[src/rtl/uart_pkg.sv]
// ---------------------------------------------------------------------------
// uart_pkg
//   Shared definitions for the UART transmit path: frame-sequencer state
//   encoding, default oversample and inter-frame gap, parity mode constants
//   and a parity helper.
// ---------------------------------------------------------------------------
package uart_pkg;

    localparam int OVERSAMPLE_DEFAULT = 16;
    localparam int GAP_CYCLES_DEFAULT = 2;

    // cfg_parity_odd encoding
    localparam logic PARITY_EVEN = 1'b0;
    localparam logic PARITY_ODD  = 1'b1;

    typedef enum logic [2:0] {
        IDLE   = 3'd0,
        START  = 3'd1,
        DATA   = 3'd2,
        PARITY = 3'd3,
        STOP1  = 3'd4,
        STOP2  = 3'd5
    } state_t;

    // Even parity is the XOR of the data bits; odd parity is its inverse.
    function automatic logic parity_bit(input logic [7:0] data, input logic odd);
        return (^data) ^ odd;
    endfunction

endpackage

[src/rtl/uart_tx_sequencer.sv]
// ---------------------------------------------------------------------------
// uart_tx_sequencer
//   Transmit controller for one UART TX lane. Accepts a byte on a
//   valid/ready handshake, enables and programs the external baud-rate
//   generator, counts its oversample ticks and serialises
//   start / 8 data (LSB first) / optional parity / 1 or 2 stop bits on txd.
//
// Ports
//   clk, rst          system clock, asynchronous active-high reset
//   cfg_div           baud divisor, sampled when a byte is accepted
//   cfg_parity_en     append a parity bit
//   cfg_parity_odd    1 = odd parity, 0 = even parity
//   cfg_stop2         1 = two stop bits
//   tx_valid/tx_data  byte offered by the host (held until tx_ready)
//   tx_ready          combinational: a byte would be accepted this cycle
//   tx_abort          drop the current frame, line returns to idle
//   baud_tick         oversample tick from the generator
//   baud_en           generator enable
//   baud_division     generator divisor
//   txd               serial line, idle high
//   busy              frame in progress
//   done              one-cycle pulse when the last stop bit completes
// ---------------------------------------------------------------------------
module uart_tx_sequencer
    import uart_pkg::*;
#(
    parameter int OVERSAMPLE = OVERSAMPLE_DEFAULT,
    parameter int GAP_CYCLES = GAP_CYCLES_DEFAULT
) (
    input  logic       clk,
    input  logic       rst,
    input  logic [7:0] cfg_div,
    input  logic       cfg_parity_en,
    input  logic       cfg_parity_odd,
    input  logic       cfg_stop2,
    input  logic       tx_valid,
    input  logic [7:0] tx_data,
    output logic       tx_ready,
    input  logic       tx_abort,
    input  logic       baud_tick,
    output logic       baud_en,
    output logic [7:0] baud_division,
    output logic       txd,
    output logic       busy,
    output logic       done
);

    localparam int TW = $clog2(OVERSAMPLE);
    localparam int GW = (GAP_CYCLES > 0) ? $clog2(GAP_CYCLES + 1) : 1;
    localparam logic [TW-1:0] TICK_LAST  = TW'(OVERSAMPLE - 1);
    localparam logic [GW-1:0] GAP_RELOAD = GW'(GAP_CYCLES);

    state_t        state;
    logic [TW-1:0] tick_cnt;
    logic [2:0]    bit_cnt;
    logic [GW-1:0] gap_cnt;
    logic [7:0]    shift;
    logic          lat_parity_en;
    logic          lat_parity_bit;
    logic          lat_stop2;

    // A zero divisor would leave the generator silent, so it is never taken.
    assign tx_ready = (state == IDLE) && (gap_cnt == '0) && (cfg_div != 8'd0);

    always_ff @(posedge clk or posedge rst) begin
        if (rst) begin
            state          <= IDLE;
            txd            <= 1'b1;
            baud_en        <= 1'b0;
            baud_division  <= 8'd0;
            busy           <= 1'b0;
            done           <= 1'b0;
            tick_cnt       <= '0;
            bit_cnt        <= '0;
            gap_cnt        <= GAP_RELOAD;
            shift          <= 8'd0;
            lat_parity_en  <= 1'b0;
            lat_parity_bit <= 1'b0;
            lat_stop2      <= 1'b0;
        end else begin
            done <= 1'b0;

            if (state == IDLE) begin
                // Gap countdown keeps baud_en low long enough for the
                // generator to see a clean enable edge on the next frame.
                if (gap_cnt != '0)
                    gap_cnt <= gap_cnt - 1'b1;

                if (tx_valid && tx_ready) begin
                    shift          <= tx_data;
                    lat_parity_en  <= cfg_parity_en;
                    lat_parity_bit <= parity_bit(tx_data, cfg_parity_odd);
                    lat_stop2      <= cfg_stop2;
                    baud_division  <= cfg_div;
                    baud_en        <= 1'b1;
                    busy           <= 1'b1;
                    txd            <= 1'b0;
                    state          <= START;
                    tick_cnt       <= '0;
                    bit_cnt        <= '0;
                end
            end else if (tx_abort) begin
                // Abort takes priority over any tick in the same cycle.
                state    <= IDLE;
                txd      <= 1'b1;
                baud_en  <= 1'b0;
                busy     <= 1'b0;
                gap_cnt  <= GAP_RELOAD;
                tick_cnt <= '0;
            end else if (baud_tick) begin
                if (tick_cnt != TICK_LAST) begin
                    tick_cnt <= tick_cnt + 1'b1;
                end else begin
                    // Last tick of the current bit: present the next bit now.
                    tick_cnt <= '0;
                    case (state)
                        START: begin
                            state   <= DATA;
                            bit_cnt <= '0;
                            txd     <= shift[0];
                        end
                        DATA: begin
                            if (bit_cnt == 3'd7) begin
                                if (lat_parity_en) begin
                                    state <= PARITY;
                                    txd   <= lat_parity_bit;
                                end else begin
                                    state <= STOP1;
                                    txd   <= 1'b1;
                                end
                            end else begin
                                bit_cnt <= bit_cnt + 1'b1;
                                shift   <= {1'b0, shift[7:1]};
                                txd     <= shift[1];
                            end
                        end
                        PARITY: begin
                            state <= STOP1;
                            txd   <= 1'b1;
                        end
                        STOP1: begin
                            if (lat_stop2) begin
                                state <= STOP2;
                                txd   <= 1'b1;
                            end else begin
                                state   <= IDLE;
                                txd     <= 1'b1;
                                baud_en <= 1'b0;
                                busy    <= 1'b0;
                                done    <= 1'b1;
                                gap_cnt <= GAP_RELOAD;
                            end
                        end
                        STOP2: begin
                            state   <= IDLE;
                            txd     <= 1'b1;
                            baud_en <= 1'b0;
                            busy    <= 1'b0;
                            done    <= 1'b1;
                            gap_cnt <= GAP_RELOAD;
                        end
                        default: begin
                            // Unused encodings fall back to a safe idle line.
                            state   <= IDLE;
                            txd     <= 1'b1;
                            baud_en <= 1'b0;
                            busy    <= 1'b0;
                            gap_cnt <= GAP_RELOAD;
                        end
                    endcase
                end
            end
        end
    end

endmodule

[config.mk]
export PLATFORM = asap7
export DESIGN_NAME = uart_tx_sequencer
export DESIGN_NICKNAME = d
export VERILOG_FILES = /design/src/rtl/uart_pkg.sv /design/src/rtl/uart_tx_sequencer.sv
export SDC_FILE = /design/constraint.sdc
export NUM_CORES = 1
export LEC_CHECK = 0
export BUFFER_PORTS_ARGS = -buffer_cell BUFx2_ASAP7_75t_R
export CAP_MARGIN = 25
export CORE_MARGIN = 1
export CORE_UTILIZATION = 40
export CORNER = WC
export CTS_CLUSTER_SIZE = 28
export DETAILED_ROUTE_END_ITERATION = 8
export GPL_ROUTABILITY_DRIVEN = 0
export SYNTH_ARGS = -nofsm -noshare
export SYNTH_HDL_FRONTEND = slang
export SYNTH_SLANG_ARGS = --single-unit
[constraint.sdc]
# times in ps, capacitances in fF
create_clock -name clk -period 625 [get_ports clk]
set_clock_uncertainty 5 [all_clocks]
set_input_delay 62.5 -clock clk [delete_from_list [all_inputs] [get_ports clk]]
set_output_delay 62.5 -clock clk [all_outputs]
set_load 2 [all_outputs]
==> results of run 1 <==
==> kinds of logic (layout without fill, tap and decap cells) <==
| group | count (synthesis) | in the layout | share of synthesized area [%] |
|---|---|---|---|
| simple gates | 49 | 49 | 15.7 |
| xor+xnor | 8 | 8 | 4.37 |
| other cells | 1 | 34 | 0.149 |
| flops | 34 | 34 | 43.9 |
| buf+inv | 41 | 80 | 8.20 |
| compound gates | 76 | 76 | 27.6 |
==> flip-flops by register name, indices dropped and copies added (netlist names) <==
signal and count:
baud_division 8, bit_cnt 3, busy 1, done 1, gap_cnt 2, lat_parity_bit 1, lat_parity_en 1, lat_stop2 1
shift 8, state 3, tick_cnt 4, txd 1
==> critical path, delay by kind of cell (launching register included) <==
family	cells	cell delay [ps]
AOI/OAI and AO/OA	3	157
and+or+nand+nor	2	141
DFF	1	101
buffers and inverters	1	56
==> cell usage in the layout (no fill, tap or decap), types with 2 or more instances in the layout <==
| cell | instances |
|---|---|
| TIEHIx1 | 34 |
| AOI221x1 | 2 |
| AND2x2 | 5 |
| AO32x1 | 2 |
| AND4x1 | 5 |
| NOR2x1 | 4 |
| XOR2x2 | 2 |
| OAI21x1 | 4 |
| AOI21x1 | 8 |
| NAND2x1 | 14 |
| OR3x1 | 2 |
| OA21x2 | 17 |
| AOI22x1 | 2 |
| XNOR2x2 | 6 |
| BUFx2 | 48 |
| INVx1 | 29 |
| AND3x1 | 12 |
| AO21x1 | 27 |
| NAND3x1 | 2 |
| OR4x1 | 3 |
| DFFASRHQNx1 | 34 |
| OA211x2 | 11 |
==> how the worst max path moves through the flow <==
stage / start / to / cells past startpoint
after floorplan: state[0] / shift[0] / 8
after global placement: state[1] / state[1] / 6
after detailed placement: cfg_div[6] / bit_cnt[2] / 6
after CTS: state[1] / state[1] / 6
after global routing: state[1] / state[1] / 6
final: state[1] / state[1] / 6
==> routing by layer <==
| layer | part of all wire [%] | GRT usage [%] |
|---|---|---|
| M6 | 0 | 0 |
| M2 | 39 | 14.6 |
| M3 | 48 | 12.9 |
| M4 | 8.0 | 2.08 |
| M7 | 0 | 0 |
| M5 | 4.2 | 2.51 |
==> cell type report <==
| type | instances | area (um2) |
|---|---|---|
| tie | 34 | 1.49 |
| timing repair buffer | 43 | 3.13 |
| clock inverter | 1 | 0.0729 |
| inverter | 30 | 1.33 |
| multi-input combinational | 133 | 14.0 |
| fill | 405 | 36.2 |
| sequential | 34 | 12.9 |
| clock buffer | 6 | 0.539 |
| tap | 62 | 1.81 |
==> power by group through the flow <==
stage	logic, mW	registers [mW]	clock network [mW]
after detailed placement	0.143	0.0880	0
final	0.142	0.0864	0.0275
after CTS	0.144	0.0865	0.0283
after global placement	0.143	0.0875	0
after floorplan	0.129	0.0860	0
after global routing	0.151	0.0877	0.0297
==> timing repair <==
item / 4_1_cts / 5_1_grt
setup endpoints to repair: 0 / 0
endpoints found under the hold margin: 0 / 2
gates resized for setup: 0 / 0
hold buffers: 0 / 2
setup buffers: 0 / 0
==> results.sh, run 1 <==
export IMPL_fin_crit_ps=486
export IMPL_p_sw_share_pct=40.8
export IMPL_synth_top_area_cell="DFFASRHQNx1"
export IMPL_fin_crit_sh_pct=77.7
export IMPL_grt_max_degree=23
export IMPL_path_cells="BUFx2 -> NAND3x1 -> OA21x2 -> AO21x1 -> AND5x1 -> AO21x2"
export IMPL_coreArea_um2=71.4
export IMPL_max_freq_ghz=2.06
export IMPL_wl_m4_um=46
export IMPL_pwr_share_comb_pct=55.6
export IMPL_finalNonFillerCells=343
export IMPL_hp_class="input pin to asynchronous set/reset pin"
export IMPL_status="completed"
export IMPL_synth_area_um2=29.3
export IMPL_whs_ps=5.96
export IMPL_die_area_um2=112
export IMPL_p_int_mw=0.152
export IMPL_rr_worst_depth=6
export IMPL_cts_tree="done"
export IMPL_syn_to_final_growth_pct=20.2
export IMPL_ioPinCount=37
export IMPL_htreeDepth=2
export IMPL_rows=31
export IMPL_peakVddDrop_uv=1320
export IMPL_tightest_slew_ps=168
export IMPL_path_class="flop to flop"
export IMPL_required_ps=675
export IMPL_initial_core_util_pct=41.1
export IMPL_wirelength_um=575
export IMPL_rsz0062_at_grt="no"
export IMPL_cp_end_kind="flop"
export IMPL_synth_ff_type="DFFASRHQNx1"
export IMPL_grt_total_usage_pct=6.57
export IMPL_clkPwrFrac_pct=10.7
export IMPL_cts_sinks=34
export IMPL_synth_area_top_cells="DFFASRHQNx1, AO21x1, OA21x2"
export IMPL_hold_viol=0
export IMPL_antenna_left=0
export IMPL_dieHeight_um=10.6
export IMPL_synth_avg_cell_area_um2=0.140
export IMPL_dpl_cell_area_um2=34.5
export IMPL_synth_most_common_cell="DFFASRHQNx1"
export IMPL_setup_ws_ps=139
export IMPL_r2r_end="state[1]"
export IMPL_drive_gt1_share_pct=33.1
export IMPL_place_ws_ps=144
export IMPL_grt_pass1_wl_um=939
export IMPL_wl_m2_um=227
export IMPL_fin_area_um2=35.3
export IMPL_routed_via_density=6.34
export IMPL_cap_violations=0
export IMPL_leakagePower_nw=314
export IMPL_clock_latency_ps=77
export IMPL_dr_pass1_iters=2
export IMPL_nets=305
export IMPL_ys_top_cells_by_count="DFFASRHQNx1, INVx1, AO21x1"
export IMPL_total_power_mw=0.256
export IMPL_vias=2174
export IMPL_drt_first_iter_violations=43
export IMPL_reg2reg_from="state[1]"
export IMPL_crit_arrival_ps=535
export IMPL_ys_warn_count=1
export IMPL_postSynthCellCount=209
export IMPL_setup_viol=0
export IMPL_dp_hpwl_um=441
export IMPL_drc=0
export IMPL_cts_buffers=5
export IMPL_detail_route_wl_per_cell_um=1.68
export IMPL_synthArstFlopShare_pct=100
export IMPL_clk_pin_slew_ps=48
export IMPL_cp_max_fo=10
export IMPL_p_per_area_mw_per_mm2=7270
export IMPL_postLayoutCoreUtil_pct=49.4
export IMPL_cp_slowest_stage_delay_ps=101
export IMPL_ys_seq_area_share_pct=43.9
export IMPL_io_buffers=36
export IMPL_ys_ff_latch=34
export IMPL_yosysTopAreaCellShare_pct=43.9
export IMPL_post_place_cells=334
export IMPL_grt_pass1_vias=2038
export IMPL_fp_dieW_um=10.6
export IMPL_overflow=0
export IMPL_ys_types=28
export IMPL_tns_ps=0
export IMPL_seqPwrFrac_pct=33.7
export IMPL_cts_root_buf="BUFx2"
export IMPL_antennaDiodeCount=0
export IMPL_start_kind="flop"
export IMPL_m3_length_um=276
export IMPL_r2r_setup_slack_ps=139
export IMPL_max_clock_path_buffers=2
export IMPL_power_switching_mw=0.104
export IMPL_drv_slew=0
export IMPL_cp_slowest_cell="DFFASRHQNx1"
export IMPL_max_slew_margin_pct=47.5
(Power assumes the default switching activity.)
==> run 2, diff against run 1 <==
Settings changed: ABC_AREA set to 1.
Clock period 625 ps to 390 ps, I/O delays scaled along.
==> run 2 against run 1 <==
The run now ends with setup timing unresolved. Global-route usage is 0.29 points lower. Worst setup slack got worse by 180 ps. Total power up 120%. Count of clock-buffer cells in the layout is 2 higher. Register-to-register slack got worse by 180 ps. Final cell count rose by 30%. Area after synthesis rose by 9.7%. First-iteration DRC count is 21% lower. Core utilization rose by 9.1 points. Sequential share of layout area is 7.9 points lower. Critical endpoint is now shift[7].
==> results.sh, run 2 <==
export IMPL_r2r_setup_slack_ps=-39
export IMPL_postSynthCellCount=241
export IMPL_clk_pin_slew_ps=47
export IMPL_status="finished with violations"
export IMPL_io_buffers=36
export IMPL_finalNonFillerCells=445
export IMPL_drc=0
export IMPL_crit_arrival_ps=471
export IMPL_ys_seq_area_share_pct=40.0
export IMPL_coreArea_um2=77.0
export IMPL_routed_via_density=5.39
export IMPL_ys_ff_latch=34
export IMPL_grt_pass1_vias=2333
export IMPL_dpl_cell_area_um2=40.5
export IMPL_initial_core_util_pct=41.8
export IMPL_start_kind="flop"
export IMPL_dr_pass1_iters=3
export IMPL_m3_length_um=287
export IMPL_fp_dieW_um=11.0
export IMPL_synth_most_common_cell="INVx1"
export IMPL_htreeDepth=2
export IMPL_max_freq_ghz=2.33
export IMPL_hold_viol=0
export IMPL_fin_crit_sh_pct=110
export IMPL_required_ps=432
export IMPL_drt_first_iter_violations=34
export IMPL_violations="setup timing"
export IMPL_rows=32
export IMPL_max_clock_path_buffers=2
export IMPL_cp_slowest_stage_delay_ps=125
export IMPL_fin_crit_ps=429
export IMPL_cts_sinks=34
export IMPL_synth_area_top_cells="DFFASRHQNx1, OAI21x1, NOR2x1"
export IMPL_dp_hpwl_um=453
export IMPL_cts_root_buf="BUFx2"
export IMPL_synth_ff_type="DFFASRHQNx1"
export IMPL_setup_ws_ps=-38.6
export IMPL_synth_avg_cell_area_um2=0.134
export IMPL_wl_m2_um=247
export IMPL_synth_fa_ha_area_share_pct=0
export IMPL_p_per_area_mw_per_mm2=12600
export IMPL_max_slew_margin_pct=43.0
export IMPL_cap_violations=0
export IMPL_wirelength_um=601
export IMPL_leakagePower_nw=487
export IMPL_cp_end_kind="flop"
export IMPL_top_regs="baud_division x8, shift x8, tick_cnt x4"
export IMPL_ys_top_cells_by_count="INVx1, DFFASRHQNx1, NOR2x1"
export IMPL_clock_latency_ps=77
export IMPL_synth_area_um2=32.2
export IMPL_antennaDiodeCount=0
export IMPL_die_area_um2=120
export IMPL_synth_comb_area_leader="simple AND/OR/NAND/NOR gates"
export IMPL_synth_xor_area_share_pct=3.99
export IMPL_vias=2400
export IMPL_wl_m4_um=36
export IMPL_grt_total_usage_pct=6.28
export IMPL_fin_area_um2=45.0
export IMPL_ys_types=28
export IMPL_synth_compound_area_share_pct=20.6
export IMPL_post_place_cells=407
export IMPL_total_power_mw=0.566
export IMPL_overflow=0
export IMPL_synth_top_area_cell="DFFASRHQNx1"
export IMPL_cpMostUsedCell="NAND2x2"
export IMPL_hp_class="input pin to flop"
export IMPL_drv_slew=0
export IMPL_cp_max_fo=8
export IMPL_setup_viol=23
export IMPL_tightest_slew_ps=182
export IMPL_detail_route_wl_per_cell_um=1.35
export IMPL_cts_buffers=5
export IMPL_path_class="flop to flop"
export IMPL_cp_slowest_cell="DFFASRHQNx1"
export IMPL_grt_pass1_wl_um=982
export IMPL_drive_gt1_share_pct=43.3
export IMPL_dieHeight_um=11.0
export IMPL_antenna_left=0
export IMPL_synth_simple_gate_area_share_pct=27.0
export IMPL_ys_warn_count=1
export IMPL_ioPinCount=37
export IMPL_yosysTopAreaCellShare_pct=40.0
export IMPL_path_cells="BUFx3 -> INVx4 -> NAND2x2 -> NOR2x2 -> NAND2x2 -> NOR2x2 -> NAND2x2 -> AND2x6 -> BUFx6f -> OAI21x1"
export IMPL_syn_to_final_growth_pct=39.8
export IMPL_grt_max_degree=26
export IMPL_layout_commonest_cell="BUFx2"
export IMPL_synthArstFlopShare_pct=100
export IMPL_cts_tree="done"
export IMPL_layout_common_cells="BUFx2, INVx1, DFFASRHQNx1, TIEHIx1, NOR2x1"
export IMPL_rsz0062_at_grt="yes"
export IMPL_fill_cells=446
export IMPL_peakVddDrop_uv=3110
export IMPL_nets=404
## run 2: cell type report
type                    instances  area, um2  share of cell area [%]
clock buffers                   8      0.816                    1.81
inverters                      40       1.87                    4.15
multi-input cells             160       17.2                    38.2
flip-flops and latches         34       12.9                    28.6
well taps                      64       1.87                    4.15
tie cells                      34       1.49                    3.30
repair buffers                105       8.89                    19.8
## run 2: path summary, 6_finish.rpt
| kind | depth (start not counted) | from | to |
|---|---|---|---|
| setup / recovery | 10 | state[1] | shift[7] |
| min in group asynchronous | 3 | rst | lat_parity_en |
| max in group asynchronous | 4 | rst | shift[2] |
| setup reg to reg | 10 | state[1] | shift[7] |
| hold / removal | 4 | tx_data[3] | shift[3] |
| hold reg to reg | 1 | gap_cnt[1] | gap_cnt[1] |
## run 2: cell families after synthesis
family,after synthesis
other,1
and+or+nand+nor,87
DFF,34
AOI/OAI and AO/OA,64
xor gates and xnor gates,8
buffers and inverters,47
## run 2: power by group
group	switching (mW)	total [mW]	internal, mW	leakage (nW)
clock network	0.0262	0.0535	0.0273	13.2
logic	0.190	0.369	0.180	400
registers	0.0209	0.143	0.122	74.4
total	0.237	0.566	0.329	487
## run 2: worst max-delay path, delay by kind of cell (launching register included)
| kind | cells | cell delay, ps |
|---|---|---|
| AO/OA/AOI/OAI | 1 | 19 |
| buffers and inverters | 3 | 97 |
| flip-flops | 1 | 125 |
| AND/OR/NAND/NOR | 6 | 150 |
## run 2: per-layer routing
| layer | global-route usage, % | share of wire (%) | vias up |
|---|---|---|---|
| M1 | - | - | 992 |
| M2 | 14.1 | 41 | 1289 |
| M3 | 12.0 | 48 | 91 |
| M4 | 2.18 | 6.0 | 28 |
| M5 | 2.50 | 5.0 | 0 |
| M6 | 0 | 0 | 0 |
| M7 | 0 | 0 | - |
## run 2: through the flow
stage / TNS, ps / setup slack (ps) / hold slack (ps) / util, %
global route: -786 / -46.9 / 1.56 / 58.5
CTS: -412 / -35.2 / 1.44 / 57.2
global placement: -581 / -30.3 / 70.4 / 52.6
floorplan: -942 / -61.0 / 44.6 / -
detailed placement: -653 / -33.3 / 70.7 / 52.6
finish: -492 / -38.6 / 5.38 / 58.5
## run 2: what timing repair did
item / in CTS / in global routing
hold buffers: 13 / 2
endpoints found under the setup margin: 33 / 33
setup buffers: 8 / 5
cloned: 1 / 1
gates resized for setup: 28 / 5
pin swaps: 24 / 16
hold endpoints to repair: 34 / 2
==> run 3, diff against run 2 <==
Settings changed: ABC_AREA 1 to unset.
==> run 3 against run 2 <==
The flow still finishes with violations (setup timing). Sequential share of layout area grew 3.7 points. Non-clock buffer count shrank 12. Fmax grew 4.2%. Hold slack gained 1.7 ps. Critical path type unchanged. Critical endpoint is now shift[0].
==> results.sh, run 3 (same netlist as run 1, synthesis figures left out) <==
export IMPL_status="finished with violations"
export IMPL_violations="setup timing"
export IMPL_cp_slowest_cell="DFFASRHQNx1"
export IMPL_initial_core_util_pct=41.1
export IMPL_grt_pass1_wl_um=1030
export IMPL_cts_tree="done"
export IMPL_dpl_cell_area_um2=37.0
export IMPL_hp_class="input pin to flop"
export IMPL_r2r_end="shift[0]"
export IMPL_antenna_left=0
export IMPL_clock_latency_ps=78
export IMPL_io_buffers=36
export IMPL_fin_area_um2=39.8
export IMPL_drive_gt1_share_pct=45.9
export IMPL_cts_sinks=34
export IMPL_setup_viol=20
export IMPL_max_freq_ghz=2.43
export IMPL_path_class="flop to flop"
export IMPL_seq_area_um2=12.9
export IMPL_top_regs="baud_division x8, shift x8, tick_cnt x4"
export IMPL_layout_common_cells="BUFx2, DFFASRHQNx1, TIEHIx1"
export IMPL_wl_m4_um=49
export IMPL_hold_viol=0
export IMPL_critPathBufInv=0
export IMPL_cp_endpoint="shift[0]"
export IMPL_crit_path_start="gap_cnt[0]"
export IMPL_cap_violations=0
export IMPL_grt_total_usage_pct=7.27
export IMPL_cpMostUsedCell="OA211x2"
export IMPL_overflow=0
export IMPL_drc=0
export IMPL_total_power_mw=0.473
export IMPL_reg2reg_from="gap_cnt[0]"
export IMPL_nets=355
export IMPL_place_ws_ps=-16.7
export IMPL_coreArea_um2=71.4
export IMPL_fin_crit_ps=411
export IMPL_grt_max_degree=24
export IMPL_drv_slew=0
export IMPL_cp_slowest_stage_delay_ps=105
export IMPL_wirelength_um=638
export IMPL_drt_first_iter_violations=36
export IMPL_cp_end_kind="flop"
export IMPL_required_ps=430
export IMPL_critical_path_top_delay_family="compound AO/OA/AOI/OAI gates"
export IMPL_hold_depth=3
export IMPL_setup_ws_ps=-21.5
export IMPL_crit_cells=5
export IMPL_multi_input_area_um2=14.3
export IMPL_tns_ps=-225
export IMPL_p_per_area_mw_per_mm2=11900
export IMPL_cts_buffers=5
export IMPL_path_cells="AND2x2 -> OA211x2 -> AO32x1 -> OA211x2 -> AOI21x1"
export IMPL_rows=31
export IMPL_tightest_slew_ps=156
export IMPL_postLayoutCoreUtil_pct=55.8
export IMPL_routed_via_density=6.15
export IMPL_die_area_um2=112
export IMPL_start_kind="flop"
export IMPL_r2r_setup_slack_ps=-21
export IMPL_dieHeight_um=10.6
export IMPL_wl_m2_um=245
export IMPL_antennaDiodeCount=0
export IMPL_max_clock_path_buffers=2
export IMPL_vias=2415
export IMPL_max_slew_margin_pct=51.3
export IMPL_m3_length_um=317
export IMPL_ioPinCount=37
export IMPL_htreeDepth=2
export IMPL_layout_commonest_cell="BUFx2"
export IMPL_peakVddDrop_uv=2910
export IMPL_detail_route_wl_per_cell_um=1.62
export IMPL_fill_cells=394
export IMPL_rsz0062_at_grt="yes"
export IMPL_dp_hpwl_um=476
export IMPL_leakagePower_nw=405
export IMPL_dr_pass1_iters=4
export IMPL_fin_crit_sh_pct=106
export IMPL_cp_max_fo=8
export IMPL_grt_pass1_vias=2268
export IMPL_crit_arrival_ps=451
export IMPL_rr_worst_depth=5
export IMPL_syn_to_final_growth_pct=35.8
export IMPL_cts_root_buf="BUFx2"
export IMPL_fp_dieW_um=10.6
export IMPL_clk_pin_slew_ps=53
## run 3: cell type report
| cell class | instances | area share (%) |
|---|---|---|
| multi-input combinational | 133 | 36.0 |
| sequential | 34 | 32.3 |
| clock inverter | 1 | 0.183 |
| clock buffer | 6 | 1.35 |
| timing repair buffer | 93 | 18.4 |
| tap | 62 | 4.54 |
| inverter | 30 | 3.44 |
| tie | 34 | 3.73 |
## run 3: worst min-delay path: stages
cell and delay [ps]:
BUFx2 23, BUFx2 27, OA21x2 34
## run 3: through the flow
| step | cells | hold WS (ps) |
|---|---|---|
| after floorplan | 242 | 48.8 |
| after CTS | 388 | 7.04 |
| after global placement | 365 | 74.9 |
| after detailed placement | 365 | 75.3 |
| final | 393 | 7.13 |
| after global routing | 393 | 2.17 |
## run 3: repair_timing
| action | in CTS | in global routing |
|---|---|---|
| endpoints found under the setup margin | 18 | 27 |
| setup buffers | 4 | 4 |
| cloned | 0 | 1 |
| pin swaps | 7 | 9 |
| hold buffers | 12 | 0 |
| endpoints found under the hold margin | 31 | 0 |
| gates resized for setup | 16 | 9 |
## run 3: metal layers
layer	share of wire [%]	vias to the layer above	global-route usage [%]
M4	7.7	30	2.34
M3	50	117	15.0
M1	-	930	-
M6	0	0	0
M5	4.2	0	2.43
M7	0	-	0
M2	38	1338	15.6
## run 3: how the worst min path moves through the flow
stage                  startpoint            end
global placement    cfg_parity_en  lat_parity_en
global route            cfg_stop2      lat_stop2
detailed placement  cfg_parity_en  lat_parity_en
finish                  cfg_stop2      lat_stop2
floorplan           cfg_parity_en  lat_parity_en
CTS                     cfg_stop2      lat_stop2
## run 3: where the power goes
group | total [mW] | internal [mW] | switching, mW
clock | 0.0446 | 0.0179 | 0.0267
combinational | 0.291 | 0.149 | 0.142
sequential | 0.138 | 0.120 | 0.0174
total | 0.473 | 0.287 | 0.186
